`src/rtl/thumb_encoder_if.sv`:
```
// Request/response bundle between an instruction producer, the Thumb encoder
// FIFO and the instruction-memory loader.
interface thumb_encoder_if;
    logic        in_valid;
    logic        in_ready;
    logic [5:0]  fmt;
    logic [3:0]  op;
    logic [2:0]  rd;
    logic [2:0]  rs;
    logic [2:0]  rn;
    logic [10:0] imm;
    logic        out_valid;
    logic        out_ready;
    logic [15:0] out_instr;

    modport master (
        output in_valid, fmt, op, rd, rs, rn, imm, out_ready,
        input  in_ready, out_valid, out_instr
    );

    modport slave (
        input  in_valid, fmt, op, rd, rs, rn, imm, out_ready,
        output in_ready, out_valid, out_instr
    );
endinterface

```
`src/rtl/thumb_encoder.sv`:
```
// Builds 16-bit Thumb words from format code + operand fields and queues them
// in a small first-word-fall-through FIFO; illegal requests are dropped and counted.
module thumb_encoder #(
    parameter int DEPTH = 4
) (
    input  logic                     clk,
    input  logic                     rst_n,
    thumb_encoder_if.slave           bus,
    output logic                     err_fmt,
    output logic [7:0]               err_count,
    output logic [$clog2(DEPTH):0]   level
);
    localparam int AW = $clog2(DEPTH);
    localparam int LW = AW + 1;
    localparam logic [LW-1:0] FULL = LW'(DEPTH);

    logic [15:0]   mem [DEPTH];
    logic [AW-1:0] wr_ptr_reg;
    logic [AW-1:0] rd_ptr_reg;
    logic [AW-1:0] rd_ptr_next;
    logic [LW-1:0] level_reg;
    logic [LW-1:0] level_next;
    logic [15:0]   out_instr_reg;
    logic [15:0]   head_next;
    logic          err_fmt_reg;
    logic [7:0]    err_count_reg;
    logic [15:0]   word;
    logic          legal;
    logic          in_ready_int;
    logic          accept;
    logic          push;
    logic          pop;

    always_comb begin
        word  = 16'h0000;
        legal = 1'b1;
        case (bus.fmt)
            6'd1: begin
                word  = {3'b000, bus.op[1:0], bus.imm[4:0], bus.rs, bus.rd};
                legal = (bus.op[1:0] != 2'b11);
            end
            6'd2:  word = {5'b00011, bus.op[1:0], bus.rn, bus.rs, bus.rd};
            6'd3:  word = {3'b001, bus.op[1:0], bus.rd, bus.imm[7:0]};
            6'd4:  word = {6'b010000, bus.op, bus.rs, bus.rd};
            6'd6:  word = {5'b01001, bus.rd, bus.imm[7:0]};
            6'd7:  word = {4'b0101, bus.op[1], bus.op[0], 1'b0, bus.rn, bus.rs, bus.rd};
            6'd9:  word = {3'b011, bus.op[1], bus.op[0], bus.imm[4:0], bus.rs, bus.rd};
            6'd10: word = {4'b1000, bus.op[0], bus.imm[4:0], bus.rs, bus.rd};
            6'd11: word = {4'b1001, bus.op[0], bus.rd, bus.imm[7:0]};
            6'd12: word = {4'b1010, bus.op[0], bus.rd, bus.imm[7:0]};
            6'd16: begin
                word  = {4'b1101, bus.op, bus.imm[7:0]};
                legal = (bus.op[3:1] != 3'b111);
            end
            6'd18: word = {5'b11100, bus.imm[10:0]};
            default: legal = 1'b0;
        endcase
    end

    assign in_ready_int = (level_reg != FULL);
    assign accept       = bus.in_valid && in_ready_int;
    assign push         = accept && legal;
    assign pop          = (level_reg != '0) && bus.out_ready;
    assign rd_ptr_next  = rd_ptr_reg + AW'(pop);
    assign level_next   = level_reg + LW'(push) - LW'(pop);

    // Head register tracks mem[rd_ptr]; a word pushed into an empty (or
    // emptying) queue bypasses storage so it shows up one cycle after acceptance.
    always_comb begin
        head_next = out_instr_reg;
        if (level_next != '0) begin
            if (push && (wr_ptr_reg == rd_ptr_next))
                head_next = word;
            else
                head_next = mem[rd_ptr_next];
        end
    end

    always_ff @(posedge clk) begin
        if (push)
            mem[wr_ptr_reg] <= word;
    end

    always_ff @(posedge clk or negedge rst_n) begin
        if (!rst_n) begin
            wr_ptr_reg    <= '0;
            rd_ptr_reg    <= '0;
            level_reg     <= '0;
            out_instr_reg <= 16'h0000;
            err_fmt_reg   <= 1'b0;
            err_count_reg <= 8'd0;
        end else begin
            wr_ptr_reg    <= wr_ptr_reg + AW'(push);
            rd_ptr_reg    <= rd_ptr_next;
            level_reg     <= level_next;
            out_instr_reg <= head_next;
            err_fmt_reg   <= accept && !legal;
            if (accept && !legal && (err_count_reg != 8'hFF))
                err_count_reg <= err_count_reg + 8'd1;
        end
    end

    assign bus.in_ready  = in_ready_int;
    assign bus.out_valid = (level_reg != '0);
    assign bus.out_instr = out_instr_reg;
    assign err_fmt       = err_fmt_reg;
    assign err_count     = err_count_reg;
    assign level         = level_reg;
endmodule

```
`src/flat_wrapper.sv`:
```
// flat-port wrapper written by rule: the top's interface ports become plain ports
module thumb_encoder_flat 
#(
    parameter int DEPTH = 4
)
  (clk, rst_n, err_fmt, err_count, level, bus_in_valid, bus_fmt, bus_op, bus_rd, bus_rs, bus_rn, bus_imm, bus_out_ready, bus_in_ready, bus_out_valid, bus_out_instr);
  thumb_encoder_if bus_i ();
  input  logic clk;
  input  logic rst_n;
  output logic err_fmt;
  output logic [7:0] err_count;
  output logic [$clog2(DEPTH):0] level;
  input wire logic [$bits(bus_i.in_valid)-1:0] bus_in_valid;
  input wire logic [$bits(bus_i.fmt)-1:0] bus_fmt;
  input wire logic [$bits(bus_i.op)-1:0] bus_op;
  input wire logic [$bits(bus_i.rd)-1:0] bus_rd;
  input wire logic [$bits(bus_i.rs)-1:0] bus_rs;
  input wire logic [$bits(bus_i.rn)-1:0] bus_rn;
  input wire logic [$bits(bus_i.imm)-1:0] bus_imm;
  input wire logic [$bits(bus_i.out_ready)-1:0] bus_out_ready;
  output wire logic [$bits(bus_i.in_ready)-1:0] bus_in_ready;
  output wire logic [$bits(bus_i.out_valid)-1:0] bus_out_valid;
  output wire logic [$bits(bus_i.out_instr)-1:0] bus_out_instr;
  assign bus_i.in_valid = bus_in_valid;
  assign bus_i.fmt = bus_fmt;
  assign bus_i.op = bus_op;
  assign bus_i.rd = bus_rd;
  assign bus_i.rs = bus_rs;
  assign bus_i.rn = bus_rn;
  assign bus_i.imm = bus_imm;
  assign bus_i.out_ready = bus_out_ready;
  assign bus_in_ready = bus_i.in_ready;
  assign bus_out_valid = bus_i.out_valid;
  assign bus_out_instr = bus_i.out_instr;
  thumb_encoder #(.DEPTH(DEPTH)) u_core (.clk(clk), .rst_n(rst_n), .bus(bus_i), .err_fmt(err_fmt), .err_count(err_count), .level(level));
endmodule
```
`config.mk`:
```
export PLATFORM = asap7
export DESIGN_NAME = thumb_encoder_flat
export DESIGN_NICKNAME = d
export VERILOG_FILES = /design/src/rtl/thumb_encoder_if.sv /design/src/rtl/thumb_encoder.sv /design/src/flat_wrapper.sv
export SDC_FILE = /design/constraint.sdc
export NUM_CORES = 1
export LEC_CHECK = 0
export ABC_AREA = 1
export ABC_CLOCK_PERIOD_IN_PS = 420
export BUFFER_PORTS_ARGS = -buffer_cell BUFx3_ASAP7_75t_R
export CORE_MARGIN = 0.5
export CORE_UTILIZATION = 46
export CORNER = BC
export DETAILED_ROUTE_END_ITERATION = 7
export GPL_ROUTABILITY_DRIVEN = 1
export PLACE_DENSITY = 0.66
export SLEW_MARGIN = 0
export SYNTH_ARGS = -nofsm -noshare
export SYNTH_HDL_FRONTEND = slang
export SYNTH_SLANG_ARGS = --single-unit
export TNS_END_PERCENT = 30
```
`constraint.sdc`:
```
# times in ps, capacitances in fF
create_clock -name clk -period 420 [get_ports clk]
set_input_delay 21 -clock clk [delete_from_list [all_inputs] [get_ports clk]]
set_output_delay 21 -clock clk [all_outputs]
set_load 3 [all_outputs]
```
== Word level (Yosys, flattened, before mapping) ==
Memories as Yosys holds them, arrays and structs flattened. A register that Yosys moved wholly into a read port is not among the register bits.
Cells that the tools add are included.

* $add $sub $neg: 5
* Eq/ne operators: 16
* Muxes and demuxes: 4
* Reductions and logical operators: 10

{| class="wikitable"
|+ Operators with widths
! kind !! count
|-
| case mux 16 bit (12 select lines) || 1
|-
| == test 6 x 4 -> 1 bit, second input constant || 4
|-
| == test 6 x 3 -> 1 bit, second input constant || 3
|-
| == test 6 x 2 -> 1 bit, second input constant || 2
|-
| == test 6 x 5 -> 1 bit, second input constant || 2
|-
| OR reduction 10 bit || 1
|-
| adder 8 x 1 -> 8 bit, second input constant || 1
|-
| != test 8 bit, second input constant || 1
|-
| == test 6 x 1 -> 1 bit, second input constant || 1
|-
| != test 3 bit, second input constant || 2
|-
| nonzero test 3 bit || 2
|-
| logical AND 1 bit || 5
|-
| adder 2 x 1 -> 2 bit || 2
|-
| adder 3 x 1 -> 3 bit || 1
|-
| case mux 1 bit (3 select lines) || 1
|-
| subtractor 3 x 1 -> 3 bit || 1
|-
| zero test 1 bit || 2
|-
| 2-to-1 mux 1 bit || 2
|-
| != test 2 bit, second input constant || 1
|}

* Bits in registers: 16
* RAM bits: 64
* Input port bits: 34
* Memories: 1

{| class="wikitable"
|+ Memory list
! memory !! depth !! bits a word !! read ports !! clocked after Yosys merged registers in !! wr ports !! RTL line !! RTL
|-
| u_core.mem || 4 || 16 || 1 || 1 || 1 || thumb_encoder.sv:17 || <nowiki>logic [15:0] mem [DEPTH];</nowiki>
|}

== Logic depth before layout (Yosys ltp) ==
Gate-level depths: netlist of run 1.

* Depth after elaboration: 7
* Gate-level depth with buffers: 18
* Gate-level depth less buffers: 16

== Least setup slack after synthesis of run 1 ==
Ideal clock, no wire load.

* Path type: register to register
* Start point: register u_core.level_reg[1] (netlist: u_core.level[1])
* End point: register u_core.out_instr_reg[15] (netlist: u_core.bus.out_instr[15]) (read register of u_core.mem)
* Library setup time: 15.0 ps
* Data arrival time: 342.7 ps
* Required time: 405.0 ps
* Slack: 62.3 ps
* Stages on the path, launching flop included: 17
* Buffers on the path: 1
* Cell sequence: DFFASRHQNx1 > INVx1 > OR3x1 > AND2x2 > INVx1 > AOI21x1 > NAND2x1 > INVx1 > FAx1 > XOR2x2 > XOR2x2 > NOR2x1 > INVx1 > AOI21x1 > BUFx3 > NAND2x1 > NAND2x1

* Word-level cells in the longest chain between the ends: 6
* Elaborated cells on any way between the ends: 9
* Those cells by class: add/sub: 3; eq/ne: 1; reduce/logical: 5

{| class="wikitable"
|+ RTL lines
! what !! RTL line !! RTL
|-
| from (decl) || thumb_encoder.sv:21 || <nowiki>logic [LW-1:0] level_reg;</nowiki>
|-
| from (signal assigned) || thumb_encoder.sv:95 || <nowiki>level_reg <= level_next;</nowiki>
|-
| != test 3 bit || thumb_encoder.sv:60 || <nowiki>assign in_ready_int = (level_reg != FULL);</nowiki>
|-
| net bus_in_ready || flat_wrapper.sv:21 || <nowiki>output wire logic [$bits(bus_i.in_ready)-1:0] bus_in_ready;</nowiki>
|-
| logical AND 1 bit || thumb_encoder.sv:61 || <nowiki>assign accept = bus.in_valid && in_ready_int;</nowiki>
|-
| logical AND 1 bit || thumb_encoder.sv:62 || <nowiki>assign push = accept && legal;</nowiki>
|-
| adder 3 x 1 -> 3 bit || thumb_encoder.sv:65 || <nowiki>assign level_next = level_reg + LW'(push) - LW'(pop);</nowiki>
|-
| subtractor 3 x 1 -> 3 bit || thumb_encoder.sv:65 ||
|-
| net u_core.level_next[2] || thumb_encoder.sv:22 || <nowiki>logic [LW-1:0] level_next;</nowiki>
|-
| nonzero test 3 bit || thumb_encoder.sv:71 || <nowiki>if (level_next != '0) begin</nowiki>
|-
| to (decl) || thumb_encoder.sv:23 || <nowiki>logic [15:0] out_instr_reg;</nowiki>
|}

The timed path passes the listed nets, and every way through them passes these cells.
A chain may end at the register's enable or synchronous reset.

== Final worst setup path of run 1 ==
* Start point: register u_core.level_reg[1] (netlist: u_core.level[1])
* End point: register u_core.out_instr_reg[9] (netlist: u_core.bus.out_instr[9]) (read register of u_core.mem)

* Word-level cells in the longest chain between the ends: 6
* Elaborated cells on any way between the ends: 9
* Those cells by class: add/sub: 3; eq/ne: 1; reduce/logical: 5

{| class="wikitable"
|+ RTL lines
! what !! RTL line
|-
| != test 3 bit || thumb_encoder.sv:60
|-
| logical AND 1 bit || thumb_encoder.sv:61
|-
| logical AND 1 bit || thumb_encoder.sv:62
|-
| adder 3 x 1 -> 3 bit || thumb_encoder.sv:65
|-
| subtractor 3 x 1 -> 3 bit (*) || thumb_encoder.sv:65
|-
| net u_core.level_next[2] || thumb_encoder.sv:22
|-
| nonzero test 3 bit (*) || thumb_encoder.sv:71
|}

Mark *: on every way through the listed nets, which the timed path passes. The rest lies on a longest branch.

==> results of run 1 <==
-- worst min-delay path: stages --
cell and delay (ps):
BUFx3 11, AOI21x1 13, OAI21x1 7, NAND2x1 7, NAND2x1 6
-- metrics by stage --
stage / hold WS (ps) / std cells / cell area, µm² / setup slack [ps]
after global routing: 0.704 / 925 / 103 / 58.1
after global placement: 31.5 / 901 / 100 / 85.7
after floorplan: 4.10 / 765 / 94.0 / 62.3
after detailed placement: 31.5 / 901 / 100 / 75.1
after CTS: 0.165 / 924 / 103 / 71.9
final: 2.18 / 925 / 103 / 64.6
-- worst min-delay path by stage --
| stage | startpoint | endpoint | slack [ps] | cells past startpoint |
|---|---|---|---|---|
| 6_report | bus_imm[1] | u_core.bus.out_instr[1] | 2 | 5 |
| 5_1_grt | bus_imm[1] | u_core.bus.out_instr[1] | 0.7 | 5 |
| 4_1_cts | bus_imm[3] | u_core.bus.out_instr[3] | 0.2 | 5 |
| 3_5_place_dp | rst_n | u_core.err_fmt | 31 | 1 |
| 3_3_place_gp | rst_n | u_core.level[0] | 32 | 1 |
| 2_1_floorplan | rst_n | u_core.bus.out_instr[0] | 4 | 0 |
-- final cells by class --
| class | instances | area [µm²] |
|---|---|---|
| Sequential cell | 96 | 30.8 |
| Tie cell | 32 | 1.40 |
| Timing Repair Buffer | 80 | 6.94 |
| Multi-Input combinational cell | 508 | 54.7 |
| Clock buffer | 11 | 1.59 |
| Tap cell | 104 | 3.03 |
| Fill cell | 1068 | 95.6 |
| Inverter | 89 | 3.95 |
| Clock inverter | 5 | 0.656 |
-- cell families (layout without fill, tap and decap cells) --
logic type,after synthesis,after routing
compound gates,210,210
xor+xnor,13,13
fa+ha+maj,1,1
buf+inv,129,185
flops,96,96
other cells,1,32
simple gates,284,284
-- power by group through the flow --
stage / Combinational (mW) / Sequential [mW] / Clock, mW
final: 1.48 / 0.810 / 0.236
after global routing: 1.54 / 0.822 / 0.245
after CTS: 1.48 / 0.811 / 0.236
after detailed placement: 1.47 / 0.825 / 0
after global placement: 1.46 / 0.823 / 0
after floorplan: 1.29 / 0.803 / 0
-- synthesized netlist by cell type (2+ instances only) --
master	n
AOI22x1	4
NOR2x2	9
NAND2x1	133
DFFHQNx1	64
NAND2x2	3
AOI21x1	54
OR2x2	2
AND3x1	2
NOR2x1	65
AO21x1	36
XOR2x2	12
DFFASRHQNx1	32
NAND3x1	12
OA21x2	38
AND4x1	2
BUFx3	9
INVx2	4
BUFx2	28
OAI21x1	76
AND2x2	14
BUFx4f	3
INVx1	85
NOR3x1	40
-- metal layers --
metal	vias to the layer above	wire length [µm]	GRT usage (%)	part of all wire, %
M6	0	0	0	0
M7	-	0	0	0
M2	3513	711	22.5	39
M4	63	106	2.36	5.8
M1	2482	-	-	-
M3	252	964	21.2	53
M5	0	45	2.55	2.5
==> flow_metrics.env, run 1 <==
export IMPL_run_status="finished clean"
export IMPL_tightest_slew_ps=127
export IMPL_crit_end="u_core.bus.out_instr[9]"
export IMPL_synth_xor_area_share_pct=2.25
export IMPL_fp_dieArea_um2=231
export IMPL_ant_nets=0
export IMPL_ctsHoldBuffers=7
export IMPL_ys_seq_area_share_pct=33.2
export IMPL_die_y_um=15.2
export IMPL_crit_path_start_kind="flip-flop"
export IMPL_reg2reg_to="u_core.bus.out_instr[9]"
export IMPL_synth_area_um2=92.7
export IMPL_grt_first_pass_wirelength_um=2920
export IMPL_synth_compound_area_share_pct=24.9
export IMPL_p_leak_nw=57.5
export IMPL_clockBufferDepth=2
export IMPL_p_total_mw=2.52
export IMPL_boundaryPins=64
export IMPL_place_hpwl_um=1370
export IMPL_wl_um=1830
export IMPL_max_slew_margin_pct=60.4
export IMPL_synth_comb_area_leader="simple AND/OR/NAND/NOR gates"
export IMPL_arrival_ps=393
export IMPL_crit_type="reg2reg"
export IMPL_hold_class="in2reg"
export IMPL_grt_overflow=0
export IMPL_track_usage_pct=10.0
export IMPL_critical_path_cell_chain="NAND2x1, OAI21x1, OR2x2, OA21x2, INVx1, NAND2x1, INVx1, FAx1, XOR2x2, XOR2x2, NOR2x1, INVx1, AOI21x1, BUFx3, NAND2x1, NAND2x1"
export IMPL_ys_seq_elements=96
export IMPL_cts_root_buf="BUFx4"
export IMPL_yosys_area_top_type="DFFHQNx1"
export IMPL_postCtsSetupBuffers=0
export IMPL_insertion_delay_ps=50
export IMPL_post_route_period_util_pct=84.6
export IMPL_clk_pin_slew_ps=23
export IMPL_num_rows=52
export IMPL_drt_first_pass_iters=3
export IMPL_final_hold_viol_count=0
export IMPL_gp_congestion=0.584
export IMPL_utilization_pct=51.9
export IMPL_synthAdderAreaFrac_pct=0.220
export IMPL_layout_common_cells="NAND2x1 (133), INVx1 (85), OAI21x1 (76)"
export IMPL_worst_path_buf_inv=4
export IMPL_powerDensity_mw_per_mm2=24500
export IMPL_finalSetupTns_ps=0
export IMPL_cap_violations=0
export IMPL_num_antenna_cells=0
export IMPL_setup_viol=0
export IMPL_crit_cells=16
export IMPL_synth_simple_area_share_pct=31.7
export IMPL_p_comb_share_pct=58.5
export IMPL_synth_cells=734
export IMPL_vias=6310
export IMPL_drc_errors=0
export IMPL_synth_top_area_share_pct=20.1
export IMPL_area_growth_pct=11.2
export IMPL_core_area_um2=199
export IMPL_cts_tree="done"
export IMPL_cts_buffers=9
export IMPL_layout_commonest_cell="NAND2x1"
export IMPL_async_flop_share_pct=33.3
export IMPL_rrSetupSlack_ps=65
export IMPL_critical_path_top_delay_family="simple AND/OR/NAND/NOR gates"
export IMPL_clkPwrFrac_pct=9.3
export IMPL_cts_resized=0
export IMPL_post_drt_wl_per_cell_um=1.98
export IMPL_grt_max_degree=33
export IMPL_rsz0062_at_grt="false"
export IMPL_critPathSlowestCell="DFFASRHQNx1"
export IMPL_cpMostUsedCell="NAND2x1"
export IMPL_crit_fanout=16
export IMPL_numClockSinks=96
export IMPL_switchingPower_mw=1.15
export IMPL_fp_dieW_um=15.2
export IMPL_switching_share_pct=45.6
export IMPL_drive_gt1_share_pct=21.9
export IMPL_ys_types=30
export IMPL_worst_r2r_cell_count=16
export IMPL_cp_startpoint="u_core.level[1]"
export IMPL_layout_min_cycle_time_ps=355
export IMPL_final_nets=851
export IMPL_initial_core_util_pct=46.7
export IMPL_syn_avg_cell_area_um2=0.126
export IMPL_htree_levels=3
export IMPL_largest_reg_flops=64
export IMPL_port_buffers=63
export IMPL_finalClockSkew_ps=3.45
export IMPL_slew_viol_final=0
export IMPL_via_per_inst=6.82
export IMPL_r2r_start="u_core.level[1]"
export IMPL_crit_required_ps=458
export IMPL_first_global_vias=5843
export IMPL_yosys_top_cells_area="DFFHQNx1 (20%), DFFASRHQNx1 (13%), NAND2x1 (13%)"
export IMPL_ys_flop_type="DFFHQNx1"
export IMPL_yosysWarnings=1
export IMPL_endpoint_kind="flip-flop"
export IMPL_internal_power_mw=1.37
export IMPL_drt_iter0_markers=93
export IMPL_fmax_mhz=2810
export IMPL_peakVddDrop_mv=5.96
export IMPL_slowest_delay_ps=63
export IMPL_seq_power_share_pct=32.1
(Power assumes the default switching activity.)
==> run 2: changes to the inputs <==
--- a/config.mk
+++ b/config.mk
@@ -6,14 +6,14 @@
 export NUM_CORES = 1
 export LEC_CHECK = 0
 export ABC_AREA = 1
-export ABC_CLOCK_PERIOD_IN_PS = 420
+export ABC_CLOCK_PERIOD_IN_PS = 310
 export BUFFER_PORTS_ARGS = -buffer_cell BUFx3_ASAP7_75t_R
 export CORE_MARGIN = 0.5
 export CORE_UTILIZATION = 46
 export CORNER = BC
 export DETAILED_ROUTE_END_ITERATION = 7
 export GPL_ROUTABILITY_DRIVEN = 1
-export PLACE_DENSITY = 0.66
+export PLACE_DENSITY = 0.69
 export SLEW_MARGIN = 0
 export SYNTH_ARGS = -nofsm -noshare
 export SYNTH_HDL_FRONTEND = slang
==> constraint.sdc (replaced) <==
# times in ps, capacitances in fF
create_clock -name clk -period 310 [get_ports clk]
set_input_delay 15.5 -clock clk [delete_from_list [all_inputs] [get_ports clk]]
set_output_delay 15.5 -clock clk [all_outputs]
set_load 3 [all_outputs]
==> run 2 against run 1 <==
- flip-flop and latch count did not move
- clock skew up 0.61 ps
- via count up 0.70%
- worst setup slack got worse by 57 ps
- sequential share of layout area fell by 0.91 points
- routed wire length is 0.44% higher
- hold slack got worse by 0.11 ps
- final area increased by 3.1%
- critical path depth unchanged
- highest routed layer unchanged
==> flow_metrics.env, run 2 (synthesis results as in run 1) <==
export IMPL_run_status="finished clean"
export IMPL_grt_first_pass_wirelength_um=2960
export IMPL_internal_power_mw=2.00
export IMPL_wl_um=1840
export IMPL_core_area_um2=199
export IMPL_ant_nets=0
export IMPL_dr_wl_m3_um=988
export IMPL_area_growth_pct=14.7
export IMPL_fp_dieW_um=15.2
export IMPL_arrival_ps=339
export IMPL_post_route_period_util_pct=97.4
export IMPL_cts_tree="done"
export IMPL_worst_r2r_cell_count=16
export IMPL_crit_fanout=5
export IMPL_grt_max_degree=33
export IMPL_rrSetupSlack_ps=8
export IMPL_post_place_ws_ps=3.04
export IMPL_vias=6354
export IMPL_drt_iter0_markers=93
export IMPL_post_drt_wl_per_cell_um=1.93
export IMPL_boundaryPins=64
export IMPL_crit_path_start_kind="flip-flop"
export IMPL_layout_commonest_cell="NAND2x1"
export IMPL_clk_pin_slew_ps=23
export IMPL_switchingPower_mw=1.58
export IMPL_wl_m2_um=695
export IMPL_layout_min_cycle_time_ps=302
export IMPL_stdcell_count=951
export IMPL_powerDensity_mw_per_mm2=33600
export IMPL_via_per_inst=6.68
export IMPL_num_antenna_cells=0
export IMPL_track_usage_pct=10.1
export IMPL_die_y_um=15.2
export IMPL_fmax_mhz=3310
export IMPL_endpoint_kind="flip-flop"
export IMPL_p_comb_share_pct=58.9
export IMPL_hold_class="in2async"
export IMPL_setup_ws_ps=8.05
export IMPL_htree_levels=3
export IMPL_reg2reg_to="u_core.bus.out_instr[1]"
export IMPL_layout_common_cells="NAND2x1 (133), BUFx3 (86), INVx1 (81)"
export IMPL_final_hold_viol_count=0
export IMPL_slew_viol_final=0
export IMPL_largest_reg_flops=64
export IMPL_insertion_delay_ps=51
export IMPL_clkPwrFrac_pct=10.6
export IMPL_crit_required_ps=347
export IMPL_seq_area_um2=30.8
export IMPL_initial_core_util_pct=46.7
export IMPL_tightest_slew_ps=124
export IMPL_place_hpwl_um=1380
export IMPL_port_buffers=63
export IMPL_cts_buffers=9
export IMPL_grt_overflow=0
export IMPL_fillers=1001
export IMPL_gp_congestion=0.560
export IMPL_route_m4_wl_um=109
export IMPL_cap_violations=0
export IMPL_rsz0062_at_grt="true"
export IMPL_drt_first_pass_iters=3
export IMPL_multi_input_area_um2=54.8
export IMPL_num_rows=52
export IMPL_clockBufferDepth=2
export IMPL_peakVddDrop_mv=6.69
export IMPL_cts_root_buf="BUFx4"
export IMPL_numClockSinks=96
export IMPL_fp_dieArea_um2=231
export IMPL_holdWs_ps=2.07
export IMPL_drive_gt1_share_pct=24.9
export IMPL_p_leak_nw=61.6
export IMPL_crit_type="reg2reg"
export IMPL_dp_cells=918
export IMPL_setup_viol=0
export IMPL_p_total_mw=3.58
export IMPL_seq_power_share_pct=30.5
export IMPL_final_nets=878
export IMPL_first_global_vias=6100
export IMPL_utilization_pct=53.5
export IMPL_r2r_start="u_core.level[1]"
export IMPL_switching_share_pct=44.1
export IMPL_finalClockSkew_ps=4.07
export IMPL_drc_errors=0
export IMPL_max_slew_margin_pct=61.1
==> run 2: worst max path at each step <==
| stage | from | endpoint | slack [ps] | cells past startpoint |
|---|---|---|---|---|
| final | u_core.level[1] | u_core.bus.out_instr[1] | 8 | 16 |
| after CTS | u_core.level[2] | u_core.bus.out_instr[9] | 2 | 16 |
| after floorplan | u_core.level[1] | u_core.bus.out_instr[15] | -33 | 16 |
| after global placement | u_core.level[2] | u_core.bus.out_instr[5] | 6 | 14 |
| after detailed placement | u_core.level[2] | u_core.bus.out_instr[3] | 3 | 14 |
| after global routing | u_core.level[1] | u_core.bus.out_instr[1] | -2 | 16 |
==> run 2: layer usage <==
metal	track usage, %	share of wire (%)	up-vias
M1	-	-	2535
M2	22.2	38	3481
M3	22.0	54	277
M4	2.03	5.9	61
M5	2.32	2.3	0
M6	0	0	0
M7	0	0	-
==> run 2: cell type report <==
class / count / share of cell area [%]
multi-input cells: 508 / 51.6
flip-flops and latches: 96 / 29.0
repair buffers: 107 / 9.13
inverters: 89 / 3.79
well taps: 104 / 2.85
clock buffers: 12 / 2.10
tie cells: 32 / 1.32
clock inverters: 3 / 0.274
==> run 2: worst max-delay path, stage by stage (launching register included) <==
cell and delay [ps]:
DFFASRHQNx1 53, NAND2x1 10, OAI21x1 12, OR2x2 18
OA21x2 19, INVx2 7, NAND2x1 12, INVx1 11
FAx1 18, XOR2x2 28, XOR2x2 22, NOR2x2 11
INVx2 6, AOI21x1 16, BUFx3 22, NAND2x1 9
NAND2x1 9
==> run 2: stage by stage <==
step	instance area [µm²]	setup TNS (ps)
final	106	0
after detailed placement	102	0
after CTS	106	0
after global placement	102	0
after floorplan	94.2	-412
after global routing	106	-5.09
==> run 2: repair_timing <==
item / CTS / global route
setup buffers: 2 / 3
endpoints found under the setup margin: 5 / 16
gates resized for setup: 0 / 4
pin swaps: 1 / 22
cloned: 0 / 1
hold buffers: 11 / 1
endpoints found under the hold margin: 39 / 1
==> run 2: power groups by stage <==
stage          clock network (mW)  registers (mW)  logic, mW
6_report                    0.378            1.09       2.11
3_5_place_dp                    0            1.11       2.05
5_1_grt                     0.394            1.11       2.20
4_1_cts                     0.382            1.09       2.08
3_3_place_gp                    0            1.11       2.03
2_1_floorplan                   0            1.09       1.76
==> run 3: changes to the inputs <==
--- a/config.mk
+++ b/config.mk
@@ -7,13 +7,13 @@
 export LEC_CHECK = 0
 export ABC_AREA = 1
 export ABC_CLOCK_PERIOD_IN_PS = 310
-export BUFFER_PORTS_ARGS = -buffer_cell BUFx3_ASAP7_75t_R
 export CORE_MARGIN = 0.5
-export CORE_UTILIZATION = 46
+export CORE_UTILIZATION = 58
 export CORNER = BC
 export DETAILED_ROUTE_END_ITERATION = 7
+export DONT_BUFFER_PORTS = 1
 export GPL_ROUTABILITY_DRIVEN = 1
-export PLACE_DENSITY = 0.69
+export PLACE_DENSITY = 0.79
 export SLEW_MARGIN = 0
 export SYNTH_ARGS = -nofsm -noshare
 export SYNTH_HDL_FRONTEND = slang
==> run 3 against run 2 <==
- clock power decreased by 20%
- largest cell class unchanged
- critical path depth is the same
- combinational power is 4% lower
==> flow_metrics.env, run 3 (synthesis results as in run 1) <==
export IMPL_run_status="finished clean"
export IMPL_crit_path_start_kind="flip-flop"
export IMPL_gp_congestion=0.568
export IMPL_worst_r2r_cell_count=16
export IMPL_p_leak_nw=56.8
export IMPL_cts_tree="done"
export IMPL_num_rows=46
export IMPL_grt_overflow=0
export IMPL_setup_viol=0
export IMPL_final_nets=836
export IMPL_grt_max_degree=33
export IMPL_placed_area_um2=95.7
export IMPL_largest_reg_flops=64
export IMPL_area_growth_pct=8.97
export IMPL_num_antenna_cells=0
export IMPL_place_hpwl_um=1300
export IMPL_hold_path_end="u_core.bus.out_instr[10]"
export IMPL_first_global_vias=5927
export IMPL_port_buffers=0
export IMPL_drt_first_pass_iters=3
export IMPL_holdWs_ps=1.42
export IMPL_wl_um=1810
export IMPL_powerDensity_mw_per_mm2=33900
export IMPL_rrSetupSlack_ps=3
export IMPL_clockBufferDepth=2
export IMPL_insertion_delay_ps=50
export IMPL_r2r_start="u_core.level[1]"
export IMPL_cts_buffers=9
export IMPL_fp_dieArea_um2=186
export IMPL_whs_path_depth=6
export IMPL_core_area_um2=156
export IMPL_multi_input_area_um2=54.8
export IMPL_fmax_mhz=3260
export IMPL_track_usage_pct=12.3
export IMPL_crit_type="reg2reg"
export IMPL_post_route_period_util_pct=99.0
export IMPL_peakVddDrop_mv=9.84
export IMPL_drt_iter0_markers=88
export IMPL_crit_fanout=8
export IMPL_tightest_slew_ps=127
export IMPL_finalClockSkew_ps=3.74
export IMPL_cap_violations=0
export IMPL_cts_root_buf="BUFx4"
export IMPL_endpoint_kind="flip-flop"
export IMPL_numClockSinks=96
export IMPL_reg2reg_to="u_core.bus.out_instr[9]"
export IMPL_via_per_inst=7.12
export IMPL_ant_nets=0
export IMPL_top_layer="M5"
export IMPL_clk_pin_slew_ps=22
export IMPL_fillers=795
export IMPL_layout_commonest_cell="NAND2x1"
export IMPL_layout_min_cycle_time_ps=307
export IMPL_route_m4_wl_um=149
export IMPL_crit_required_ps=346
export IMPL_fp_dieW_um=13.6
export IMPL_wl_m2_um=635
export IMPL_min_from="bus_op[1]"
export IMPL_vias=6397
export IMPL_seq_area_um2=30.8
export IMPL_p_total_mw=3.42
export IMPL_drc_errors=0
export IMPL_post_drt_wl_per_cell_um=2.01
export IMPL_boundaryPins=64
export IMPL_max_slew_margin_pct=60.3
export IMPL_fin_area_um2=101
export IMPL_slew_viol_final=0
export IMPL_arrival_ps=343
export IMPL_grt_first_pass_wirelength_um=2840
export IMPL_htree_levels=3
export IMPL_drive_gt1_share_pct=21.1
export IMPL_final_hold_viol_count=0
export IMPL_die_y_um=13.6
export IMPL_layout_common_cells="NAND2x1 (133), INVx1 (81), OAI21x1 (76)"
export IMPL_initial_core_util_pct=59.3
export IMPL_finalSetupTns_ps=0
export IMPL_rsz0062_at_grt="true"
export IMPL_dr_wl_m3_um=973
export IMPL_hold_class="in2reg"
==> run 3: cell types whose count changed in the layout (fill, tap and decap cells not counted), sizes merged <==
| cell | before | now |
|---|---|---|
| BUF | 119 | 78 |
==> run 3: cell type report <==
| class | count | share of cell area (%) |
|---|---|---|
| clock buffers | 13 | 1.60 |
| clock inverters | 3 | 0.260 |
| multi-input cells | 508 | 54.2 |
| inverters | 89 | 3.97 |
| repair buffers | 65 | 5.40 |
| tie cells | 32 | 1.39 |
| well taps | 92 | 2.66 |
| flip-flops and latches | 96 | 30.5 |
==> run 3: report_power, final <==
| part | leakage, nW | internal (mW) | switching (mW) |
|---|---|---|---|
| registers | 13.2 | 0.887 | 0.207 |
| logic | 42.1 | 0.831 | 1.20 |
| clock network | 1.51 | 0.135 | 0.167 |
==> run 3: critical path, cell delays in order (launching register included) <==
cell,delay (ps)
DFFASRHQNx1,53
INVx2,9
OR3x1,22
AND2x2,18
INVx2,8
AOI21x1,9
NAND2x1,13
INVx1,11
FAx1,19
XOR2x2,29
XOR2x2,22
NOR2x2,12
INVx2,6
AOI21x1,16
BUFx6f,20
NAND2x1,9
NAND2x1,10
==> run 3: layer usage <==
metal,global-route usage [%],vias to the layer above
M4,2.41,68
M2,26.5,3506
M1,-,2452
M7,0,-
M3,27.1,371
M6,0,0
M5,3.19,0
==> run 3: worst max path at each step <==
stage                    startpoint  slack, ps                       end
floorplan           u_core.level[1]        -33  u_core.bus.out_instr[15]
global placement    u_core.level[1]          6   u_core.bus.out_instr[5]
detailed placement  u_core.level[1]         -2   u_core.bus.out_instr[7]
CTS                 u_core.level[0]          3   u_core.bus.out_instr[9]
global route        u_core.level[1]         -3   u_core.bus.out_instr[9]
finish              u_core.level[1]          3   u_core.bus.out_instr[9]
==> run 3: per-stage QoR <==
stage	cells	setup WS, ps	util, %
finish	898	3.06	64.6
floorplan	765	-33.1	-
global route	898	-3.30	64.6
CTS	893	3.33	64.3
global placement	839	6.08	61.3
detailed placement	839	-2.17	61.3
==> run 3: what timing repair did <==
action / CTS / global route
pin swaps: 1 / 6
setup endpoints to repair: 16 / 16
gates cloned: 0 / 1
resized for setup: 0 / 4
hold buffers: 35 / 1
setup buffers: 3 / 3
hold endpoints to repair: 73 / 1
